[config.mk]
export PLATFORM = asap7
export DESIGN_NAME = led_breathe
export DESIGN_NICKNAME = d
export VERILOG_FILES = /design/src/rtl/led_pkg.sv /design/src/rtl/led_pwm.sv /design/src/rtl/led_breathe.sv
export SDC_FILE = /design/constraint.sdc
export NUM_CORES = 1
export LEC_CHECK = 0
export BUFFER_PORTS_ARGS = -buffer_cell BUFx2_ASAP7_75t_R
export CAP_MARGIN = 20
export CORE_AREA = 1.5 1.5 8.8 9
export CORNER = BC
export CTS_CLUSTER_DIAMETER = 5
export DETAILED_ROUTE_END_ITERATION = 7
export DIE_AREA = 0 0 10.3 10.5
export GPL_TIMING_DRIVEN = 0
export PLACE_DENSITY = 0.81
export SLEW_MARGIN = 10
export SYNTH_ARGS = -nofsm -noshare
export SYNTH_HDL_FRONTEND = slang
export SYNTH_SLANG_ARGS = --single-unit
[constraint.sdc]
# times in ps, capacitances in fF
create_clock -name clk -period 450 [get_ports clk]
set_clock_uncertainty 15 [all_clocks]
set_input_delay 45 -clock clk [delete_from_list [all_inputs] [get_ports clk]]
set_output_delay 45 -clock clk [all_outputs]
set_load 2 [all_outputs]
[src/rtl/led_pkg.sv]
// rtl/led_pkg.sv - shared phase encoding and default sizing for the breathing-LED driver
package led_pkg;

    typedef enum logic [1:0] {
        LOW_HOLD  = 2'd0,
        RISE      = 2'd1,
        HIGH_HOLD = 2'd2,
        FALL      = 2'd3
    } phase_t;

    localparam int DEFAULT_DUTY_W = 8;
    localparam int DEFAULT_HOLD   = 32;

endpackage

[src/rtl/led_pwm.sv]
// rtl/led_pwm.sv - free-running PWM carrier with a wrap-aligned duty shadow and registered compare
module led_pwm
    import led_pkg::*;
#(
    parameter int DUTY_W = DEFAULT_DUTY_W
) (
    input  logic              clk,
    input  logic              rst_n,
    input  logic              enable,
    input  logic [DUTY_W-1:0] duty,
    output logic              LED
);

    logic [DUTY_W-1:0] pwm_cnt;
    logic [DUTY_W-1:0] duty_sh;

    // duty_sh only moves on the wrap edge so every carrier period sees a single duty
    always_ff @(posedge clk or negedge rst_n) begin
        if (!rst_n) begin
            pwm_cnt <= '0;
            duty_sh <= '0;
            LED     <= 1'b0;
        end else begin
            pwm_cnt <= pwm_cnt + DUTY_W'(1);
            if (pwm_cnt == '1) begin
                duty_sh <= duty;
            end
            LED <= enable & (pwm_cnt < duty_sh);
        end
    end

endmodule

[src/rtl/led_breathe.sv]
// rtl/led_breathe.sv - tick-stepped four-phase duty sequencer driving the PWM LED output
module led_breathe
    import led_pkg::*;
#(
    parameter int DUTY_W = DEFAULT_DUTY_W,
    parameter int HOLD   = DEFAULT_HOLD
) (
    input  logic              clk,
    input  logic              rst_n,
    input  logic              tick_in,
    input  logic              enable,
    output logic              LED,
    output logic [DUTY_W-1:0] duty,
    output logic [1:0]        phase
);

    localparam int                HW        = (HOLD > 1) ? $clog2(HOLD) : 1;
    localparam logic [HW-1:0]     HOLD_LAST = HW'(HOLD - 1);
    localparam logic [DUTY_W-1:0] MAX       = '1;
    localparam logic [DUTY_W-1:0] NEAR_MAX  = MAX - DUTY_W'(1);
    localparam logic [DUTY_W-1:0] ONE       = DUTY_W'(1);

    phase_t        state;
    logic [HW-1:0] hold_cnt;
    logic          tick_d;
    logic          step;

    assign step  = tick_in & ~tick_d & enable;
    assign phase = state;

    always_ff @(posedge clk or negedge rst_n) begin
        if (!rst_n) begin
            state    <= LOW_HOLD;
            duty     <= '0;
            hold_cnt <= '0;
            tick_d   <= 1'b0;
        end else begin
            tick_d <= tick_in;
            if (!enable) begin
                state    <= LOW_HOLD;
                duty     <= '0;
                hold_cnt <= '0;
            end else if (step) begin
                case (state)
                    LOW_HOLD: begin
                        if (hold_cnt == HOLD_LAST) begin
                            state    <= RISE;
                            hold_cnt <= '0;
                        end else begin
                            hold_cnt <= hold_cnt + HW'(1);
                        end
                    end
                    RISE: begin
                        duty <= duty + ONE;
                        if (duty == NEAR_MAX) begin
                            state    <= HIGH_HOLD;
                            hold_cnt <= '0;
                        end
                    end
                    HIGH_HOLD: begin
                        if (hold_cnt == HOLD_LAST) begin
                            state    <= FALL;
                            hold_cnt <= '0;
                        end else begin
                            hold_cnt <= hold_cnt + HW'(1);
                        end
                    end
                    FALL: begin
                        duty <= duty - ONE;
                        if (duty == ONE) begin
                            state    <= LOW_HOLD;
                            hold_cnt <= '0;
                        end
                    end
                    default: state <= LOW_HOLD;
                endcase
            end
        end
    end

    led_pwm #(
        .DUTY_W(DUTY_W)
    ) u_pwm (
        .clk   (clk),
        .rst_n (rst_n),
        .enable(enable),
        .duty  (duty),
        .LED   (LED)
    );

endmodule

==> summary.md, run 1 <==
| Metric | Value |
|---|---|
| M4 WL | 37 um |
| Power share of the combinational group | 22.2% |
| Ys async rst share | 100% |
| XOR/XNOR Fraction of Synth Area | 7.96% |
| TritonCTS clock tree | built |
| Core Box Area | 52.8 um2 |
| Worst slew pin tran | 106 ps |
| # IOs | 15 |
| Outcome | completed |
| Fin crit period | 238 ps |
| Leak | 17.8 nW |
| CP Cell Sequence | OR4x2 -> OR4x1 -> OR2x2 -> BUFx6f -> BUFx12f -> NAND2x1 -> OA21x2 |
| Die area | 108 um2 |
| Fin cells | 300 |
| Area Overhead vs Synth | 16.5% |
| Nets | 251 |
| DR vias | 1,903 |
| Final worst path period share | roughly 53% |
| Sw Ratio | 35.7% |
| Synth Flop Type | DFFASRHQNx1 |
| DR iter-0 viols | 51 |
| Largest delay share family, worst path | simple AND/OR/NAND/NOR gates |
| Adder-cell share of the synthesized area | 0.931% |
| CP max-delay cell | DFFASRHQNx1 |
| Post-cts hold buffer count | 1 |
| HPWL Detailed | 344 um |
| Complex-gate fraction of the synthesized area | 16.0% |
| Largest family of logic cells by synthesized area | simple AND/OR/NAND/NOR gates |
| Setup Buffers After CTS | 0 |
| Placed cell count | 293 |
| Critical path data arrival time | roughly 250 ps |
| Worst Setup Start Kind | register |
| Clk root buf | BUFx2 |
| Worst vdd ir | roughly 1.5 mV |
| CP bufs+invs | 2 |
| Fin. Hold Viols | 0 |
| Reg clk slew, reported paths | 23 ps |
| Wire per inst | 1.54 um |
| Fillers | 293 |
| TNS Setup | 0 ps |
| Simple-Gate Fraction of Synth Area | 22.8% |
| ANT cells | 0 |
| Worst setup path class | register to register |
| # setup viols final | 0 |
| FF+latch count, synth | 33 |
| Initial cell density of the core | around 53% |
| Max-slew violation count | 0 |
| Part of the power in registers | 42.0% |
| Internal | around 0.12 mW |
| DR vias/cell | 6.34 |
| M2 WL | 178 um |
| Fmax | 4210 MHz |
| Clk sinks | 33 |
| Footprint of the multi-input gates | 13.4 um2 |
| Post-Synthesis Cell Area | ~28 um2 |
| Relative slew slack | between 60% and 70% |
| # rows | 27 |
| RePlAce Congestion | 0.551 |
| Sequential cell area | 12.5 um2 |
| Sequential fraction of the synthesis area | ~44% |
| Worst path max stage delay | slightly below 60 ps |
| Crit path capture type | register |
| Yosys cell types | 36 |
| Post_cts resized | 0 |
| CP max FO | 10 |
| IO buf count | 14 |
| GR Overflow Total | 0 |
| P_sw | 0.0662 mW |
| DIE HEIGHT | about 11 um |
| Share of layout cells above drive strength 1 | 35.8% |
| WL final | 462 um |
| Clock latency on the worst-skew pair | ~38 ps |
| DR pass1 iterations | 2 |
| Largest net degree at the start of global routing | 34 |
| H-tree Lvls | 2 |
| Ys Warns | 1 |
| Worst Path Required | approximately 460 ps |
| Max cap viols | 0 |
| First-pass GRT wire length | 788 um |
| Clock network power share | 35.9% |
| Mapped Avg Cell Area | around 0.15 um2 |
| Clock buffer depth | 2 |
| Number of global-route vias before repair | 1,744 |
| Antenna viol nets, final | 0 |
| DRC Markers | 0 |
| Worst hold path class | input pin to register |
| Power Dens Cells | 5630 nW/um2 |
| Synth Instances | 193 |
| DIE WIDTH | 10.3 um |
| Finished Core Util | 62.3% |
| GR Util All Layers | 5.52% |
| CTS Buf Count | 5 |
| RSZ-0062 raised after global routing | no |
| DR WL M3 | 233 um |
-- cell usage after synthesis (all sizes together) (4+ instances only) --
cell type	n	area share, %
OR4	7	2.6
DFFASRHQN	33	44
XOR2	5	2.8
INV	27	4.2
OAI21	7	2.9
AO21	7	2.2
OA21	16	5.8
AND4	6	2.2
AND2	11	3.4
XNOR2	9	5.1
OR3	4	1.4
BUF	9	3.6
OR2	6	1.9
NOR2	6	1.9
NAND2	14	4.3
-- routing by layer --
layer,share of wire (%),GRT usage [%],up-vias
M5,2.8,2.00,0
M3,50,11.0,109
M1,-,-,724
M7,0,0,-
M2,39,12.2,1053
M4,8.0,1.64,17
M6,0,0,0
-- sequential cells by signal (all words and copies together) (netlist names) --
signal	cells
duty	8
u_pwm.duty_sh	8
phase	2
u_pwm.LED	1
hold_cnt	5
tick_d	1
u_pwm.pwm_cnt	8
-- placed cells by master (no fill, tap or decap), types with 5 or more instances in the layout --
master       instances
OAI21x1              7
OA21x2              16
AND2x2              11
INVx1               27
OR2x2                6
XNOR2x2              9
NAND2x1             14
NOR2x1               6
DFFASRHQNx1         33
AO21x1               6
OR4x1                6
AND4x1               6
TIEHIx1             33
XOR2x2               5
BUFx2               24
-- metrics by stage --
stage / setup WS, ps / total power [mW] / instance area [um2] / hold WS [ps]
2_1_floorplan: 225 / 0.112 / 29.6 / 13.1
3_3_place_gp: 218 / 0.120 / 32.2 / 29.3
3_5_place_dp: 217 / 0.120 / 32.2 / 29.0
4_1_cts: 213 / 0.185 / 32.9 / 2.49
5_1_grt: 209 / 0.191 / 32.9 / 0.806
6_report: 212 / 0.185 / 32.9 / 2.57
-- worst paths after layout --
path                            slack (ps)        startpoint  cells past startpoint          endpoint
worst max-delay path                   212  u_pwm.pwm_cnt[0]                      7  u_pwm.duty_sh[6]
min in group asynchronous                7             rst_n                      1          phase[0]
worst min register to register          30       hold_cnt[1]                      1       hold_cnt[1]
max in group asynchronous              389             rst_n                      1  u_pwm.pwm_cnt[2]
worst min-delay path                     3           tick_in                      2            tick_d
worst max register to register         212  u_pwm.pwm_cnt[0]                      7  u_pwm.duty_sh[6]
-- kinds of logic (layout without fill, tap and decap cells) --
| kind of cell | count (synthesis) | in the layout |
|---|---|---|
| AND/OR/NAND/NOR | 66 | 66 |
| AO/OA/AOI/OAI | 41 | 41 |
| buffers and inverters | 36 | 57 |
| flip-flops | 33 | 33 |
| XOR/XNOR | 14 | 14 |
| adder cells (fa/ha/maj) | 2 | 2 |
| other | 1 | 33 |
-- power by group through the flow --
stage	Sequential (mW)	Combinational [mW]	Clock, mW
after floorplan	0.0790	0.0329	0
after global placement	0.0798	0.0404	0
after detailed placement	0.0798	0.0406	0
after CTS	0.0776	0.0410	0.0668
after global routing	0.0780	0.0432	0.0695
final	0.0777	0.0410	0.0665
-- layout make-up --
type                       count  share of cell area [%]
buffer                         9                    3.11
multi-input combinational    123                    40.9
clock buffer                   6                    1.82
tie                           33                    4.39
sequential                    33                    38.1
tap                           54                    4.79
timing repair buffer          15                    3.33
inverter                      27                    3.59
(Power assumes the default switching activity.)
==> inputs of run 2 (changes only) <==
==> constraint.sdc (replaced) <==
# times in ps, capacitances in fF
create_clock -name clk -period 220 [get_ports clk]
set_clock_uncertainty 15 [all_clocks]
set_input_delay 22 -clock clk [delete_from_list [all_inputs] [get_ports clk]]
set_output_delay 22 -clock clk [all_outputs]
set_load 2 [all_outputs]
==> run 2 against run 1 <==
Design area grew 6.0%. Total power is 130% higher. Maximum frequency increased by 9.5%. Routed wire length is 6.1% higher. Sequential share of layout area shrank 2.2 points. Clock-buffer cell count up 2. Combinational power up 120%. Non-clock buffer count rose by 18. Die area is the same. Critical path depth down 1. Critical endpoint is now hold_cnt[4]. Highest routed layer unchanged.
==> summary.md, run 2 (synthesis results as in run 1) <==
| Metric | Value |
|---|---|
| Final Cell Area | 34.8 um2 |
| Relative slew slack | 66.0% |
| Leak | 20.4 nW |
| CP max FO | 9 |
| # IOs | 15 |
| Worst hold path class | input pin to register |
| DR iter-0 viols | 58 |
| Critical path data arrival time | 228 ps |
| H-tree Lvls | 2 |
| GR Util All Layers | 5.65% |
| DR vias | 1,992 |
| Initial cell density of the core | ~53% |
| Clk sinks | 33 |
| Fin. Hold Viols | 0 |
| GR Overflow Total | 0 |
| Area Overhead vs Synth | 23.5% |
| Core Box Area | 52.8 um2 |
| Worst vdd ir | roughly 3 mV |
| Share of layout cells above drive strength 1 | 41.4% |
| IO buf count | 14 |
| Setup ws final | around 2.7 ps |
| GR Util M2 | 12.0% |
| DIE HEIGHT | 10.5 um |
| Worst Setup Start Kind | register |
| Final worst path period share | a little over nine tenths |
| Clock buffer depth | 2 |
| # rows | 27 |
| M4 Use GR | 1.68% |
| Top Usage Layer GRT | M2 |
| Fin crit period | 217 ps |
| First-pass GRT wire length | 810 um |
| DIE WIDTH | 10.3 um |
| Clk root buf | BUFx2 |
| HPWL Detailed | 338 um |
| Crit path capture type | register |
| Place WS | -12.3 ps |
| TritonCTS clock tree | built |
| Number of global-route vias before repair | 1,803 |
| Max-slew violation count | 0 |
| Outcome | completed |
| Fmax | between 4000 and 5000 MHz |
| Worst Path Required | 231 ps |
| DR vias/cell | 6.23 |
| DR pass1 iterations | 2 |
| Wire per inst | 1.53 um |
| TNS Setup | 0 ps |
| Post-DP Area | around 32 um2 |
| ANT cells | 0 |
| Worst slew pin tran | approximately 110 ps |
| Largest net degree at the start of global routing | 34 |
| Antenna viol nets, final | 0 |
| M3 Use GR | ~12% |
| # setup viols final | 0 |
| DRC Markers | 0 |
| Clock latency on the worst-skew pair | 39 ps |
| RSZ-0062 raised after global routing | no |
| Finished Core Util | between 60% and 70% |
| Nets | 269 |
| Power Dens Cells | between 10,000 and 15,000 nW/um2 |
| Worst setup path class | register to register |
| Max cap viols | 0 |
| Most frequent cells in the layout | DFFASRHQNx1 (33), TIEHIx1 (33), BUFx2 (28) |
| CTS Buf Count | 5 |
| RePlAce Congestion | 0.550 |
| Die area | about 110 um2 |
| Top flop regs | duty: 8 flops, u_pwm.duty_sh: 8 flops, u_pwm.pwm_cnt: 8 flops |
| WL final | slightly below 500 um |
| Reg clk slew, reported paths | between 20 and 30 ps |
==> run 2: through the flow <==
step / power [mW] / std cells / hold WS, ps
global route: 0.437 / 320 / 4.22
CTS: 0.424 / 316 / 3.13
global placement: 0.246 / 293 / 10.6
detailed placement: 0.247 / 293 / 10.6
floorplan: 0.229 / 225 / -9.90
finish: 0.426 / 320 / 4.50
==> run 2: power breakdown <==
| group | leakage (nW) | internal [mW] | switching [mW] |
|---|---|---|---|
| Clock | 0.718 | 0.0974 | 0.0796 |
| Sequential | 3.45 | 0.148 | 0.0112 |
| Combinational | 16.2 | 0.0375 | 0.0522 |
==> run 2: worst paths after layout <==
check | from | endpoint | slack [ps] | cells past startpoint
setup / recovery | duty[2] | hold_cnt[4] | 3 | 6
hold / removal | tick_in | tick_d | 4 | 4
setup reg to reg | duty[2] | hold_cnt[4] | 3 | 6
hold reg to reg | hold_cnt[1] | hold_cnt[1] | 30 | 1
max in group asynchronous | rst_n | u_pwm.duty_sh[2] | 157 | 3
min in group asynchronous | rst_n | hold_cnt[0] | 5 | 3
==> run 2: worst max-delay path: stages, from the launching register on <==
cell and delay, ps:
DFFASRHQNx1 62, AND4x1 28, AND4x1 26, OA22x2 19, BUFx4f 17, AND4x1 24, AO21x2 13
==> run 2: layout make-up <==
class                   instances  area (um2)
plain buffers                   8       0.933
flip-flops and latches         33        12.5
inverters                      27        1.18
repair buffers                 34        2.68
tie cells                      33        1.44
clock buffers                   8       0.904
multi-input cells             123        13.6
well taps                      54        1.57
fillers                       286        17.9
==> run 2: what timing repair did <==
item                                   in CTS  in global routing
hold buffers                                6                  0
endpoints found under the hold margin      35                  0
pin swaps                                   3                  3
gates resized for setup                     2                  4
setup buffers                               9                  5
setup endpoints to repair                  11                  6
==> run 2: per-layer routing <==
metal | up-vias | wire length, um
M7 | - | 0
M6 | 0 | 0
M5 | 0 | 16
M4 | 17 | 38
M3 | 105 | 250
M2 | 1108 | 184
M1 | 762 | -
==> inputs of run 3 (changes only) <==
--- a/config.mk
+++ b/config.mk
@@ -7,14 +7,14 @@
 export LEC_CHECK = 0
 export BUFFER_PORTS_ARGS = -buffer_cell BUFx2_ASAP7_75t_R
 export CAP_MARGIN = 20
-export CORE_AREA = 1.5 1.5 8.8 9
+export CORE_AREA = 1.5 1.5 8.5 8.7
 export CORNER = BC
 export CTS_CLUSTER_DIAMETER = 5
 export DETAILED_ROUTE_END_ITERATION = 7
-export DIE_AREA = 0 0 10.3 10.5
+export DIE_AREA = 0 0 10 10.2
 export GPL_TIMING_DRIVEN = 0
-export PLACE_DENSITY = 0.81
-export SLEW_MARGIN = 10
+export PLACE_DENSITY = 0.86
+export SLEW_MARGIN = 20
 export SYNTH_ARGS = -nofsm -noshare
 export SYNTH_HDL_FRONTEND = slang
 export SYNTH_SLANG_ARGS = --single-unit
==> run 3 against run 2 <==
Register-to-register slack about the same. Core utilization increased by 4.8 points. Critical path depth increased by 1. Largest cell class unchanged.
==> summary.md, run 3 (synthesis results as in run 1) <==
| Metric | Value |
|---|---|
| RSZ-0062 raised after global routing | no |
| GR Overflow Total | 0 |
| Power Dens Cells | around 11,000 nW/um2 |
| Clock latency on the worst-skew pair | 38 ps |
| DR pass1 iterations | 2 |
| Total power | 0.386 mW |
| Core Box Area | 48.9 um2 |
| Top flop regs | duty: 8 flops, u_pwm.duty_sh: 8 flops, u_pwm.pwm_cnt: 8 flops |
| Clk sinks | 33 |
| TritonCTS clock tree | built |
| Die area | 102 um2 |
| H-tree Lvls | 2 |
| Share of layout cells above drive strength 1 | approximately two fifths |
| IO buf count | 14 |
| Final Cell Area | 34.6 um2 |
| Fin crit period | 216 ps |
| R2R Setup Slk | roughly 4 ps |
| Worst setup path class | register to register |
| Setup ws final | 4.00 ps |
| Initial cell density of the core | slightly below 60% |
| Worst vdd ir | 2.88 mV |
| Reg2Reg Capture Point | u_pwm.duty_sh[5] |
| Wire per inst | 1.55 um |
| Worst Path Required | around 230 ps |
| Relative slew slack | between 60% and 70% |
| Most frequent cells in the layout | DFFASRHQNx1 (33), TIEHIx1 (33), BUFx2 (28) |
| Place WS | -14.0 ps |
| Clk root buf | BUFx2 |
| Fin cells | 319 |
| CP max FO | 10 |
| Reg clk slew, reported paths | approximately 24 ps |
| Nets | 270 |
| DR iter-0 viols | 46 |
| First-pass GRT wire length | between 800 and 900 um |
| RePlAce Congestion | 0.531 |
| WL final | around 500 um |
| Worst hold path class | input pin to async pin |
| Number of global-route vias before repair | 1,843 |
| Fmax | 4630 MHz |
| # setup viols final | 0 |
| Worst slew pin tran | 113 ps |
| Finished Core Util | 70.8% |
| Worst r2r src | u_pwm.pwm_cnt[3] |
| HPWL Detailed | 349 um |
| DRC Markers | 0 |
| Crit path capture type | register |
| Final worst path period share | a little over nine tenths |
| ANT cells | 0 |
| TNS Setup | 0 ps |
| GR Util All Layers | roughly 6.4% |
| Worst Setup Start Kind | register |
| Max-slew violation count | 0 |
| Fin Hold WS | 2.32 ps |
| Placed cell count | 291 |
| Leak | 20.3 nW |
| Max cap viols | 0 |
| DR vias/cell | 6.28 |
| DIE WIDTH | 10 um |
| Clock buffer depth | 2 |
| # IOs | 15 |
| CTS Buf Count | 5 |
| Largest net degree at the start of global routing | 34 |
| Fin. Hold Viols | 0 |
| Outcome | completed |
| DR vias | around 2,000 |
| Antenna viol nets, final | 0 |
| Worst reg2reg path depth | 7 |
| Critical path data arrival time | ~230 ps |
| DIE HEIGHT | 10.2 um |
| # rows | 26 |
| Post-DP Area | 32.1 um2 |
| Area Overhead vs Synth | 22.9% |
[run 3: area by class of cell]
class,instances,area [um2]
Sequential cell,33,12.5
Tie cell,33,1.44
Clock inverter,1,0.0729
Multi-Input combinational cell,123,13.5
Buffer,9,1.11
Clock buffer,7,0.612
Timing Repair Buffer,34,2.68
Fill cell,272,14.3
Tap cell,52,1.52
Inverter,27,1.18
[run 3: power breakdown]
part           total, mW  switching [mW]  internal (mW)  leakage, nW
clock              0.137          0.0780         0.0591        0.462
sequential         0.159          0.0110          0.148         3.45
combinational     0.0900          0.0524         0.0375         16.4
[run 3: what timing repair did]
action,in CTS,in global routing
cloned,0,0
setup buffers,10,4
endpoints found under the setup margin,10,6
pin swaps,2,2
resized for setup,1,5
endpoints found under the hold margin,35,0
hold buffers,6,0
[run 3: critical path: stages, from the launching register on]
cell and delay, ps:
DFFASRHQNx1 47, OR4x2 35, OR4x1 30, OR2x2 19, BUFx6f 16, BUFx12f 16
NAND2x1 7, OA21x2 17
[run 3: how the worst max path moves through the flow]
stage	depth (start not counted)	startpoint	to	slack [ps]
finish	7	u_pwm.pwm_cnt[3]	u_pwm.duty_sh[5]	4
global route	7	duty[3]	hold_cnt[4]	0.6
CTS	7	u_pwm.pwm_cnt[0]	u_pwm.duty_sh[5]	0.02
detailed placement	7	u_pwm.pwm_cnt[1]	u_pwm.duty_sh[6]	-14
global placement	7	u_pwm.pwm_cnt[1]	u_pwm.duty_sh[6]	-11
floorplan	7	u_pwm.pwm_cnt[0]	u_pwm.duty_sh[6]	-3
[run 3: metal layers]
metal | global-route usage, % | vias up | wire length (um)
M7 | 0 | - | 0
M2 | 13.1 | 1098 | 174
M1 | - | 764 | -
M4 | 2.03 | 14 | 41
M6 | 0 | 0 | 0
M3 | 13.8 | 126 | 267
M5 | 1.82 | 0 | 12
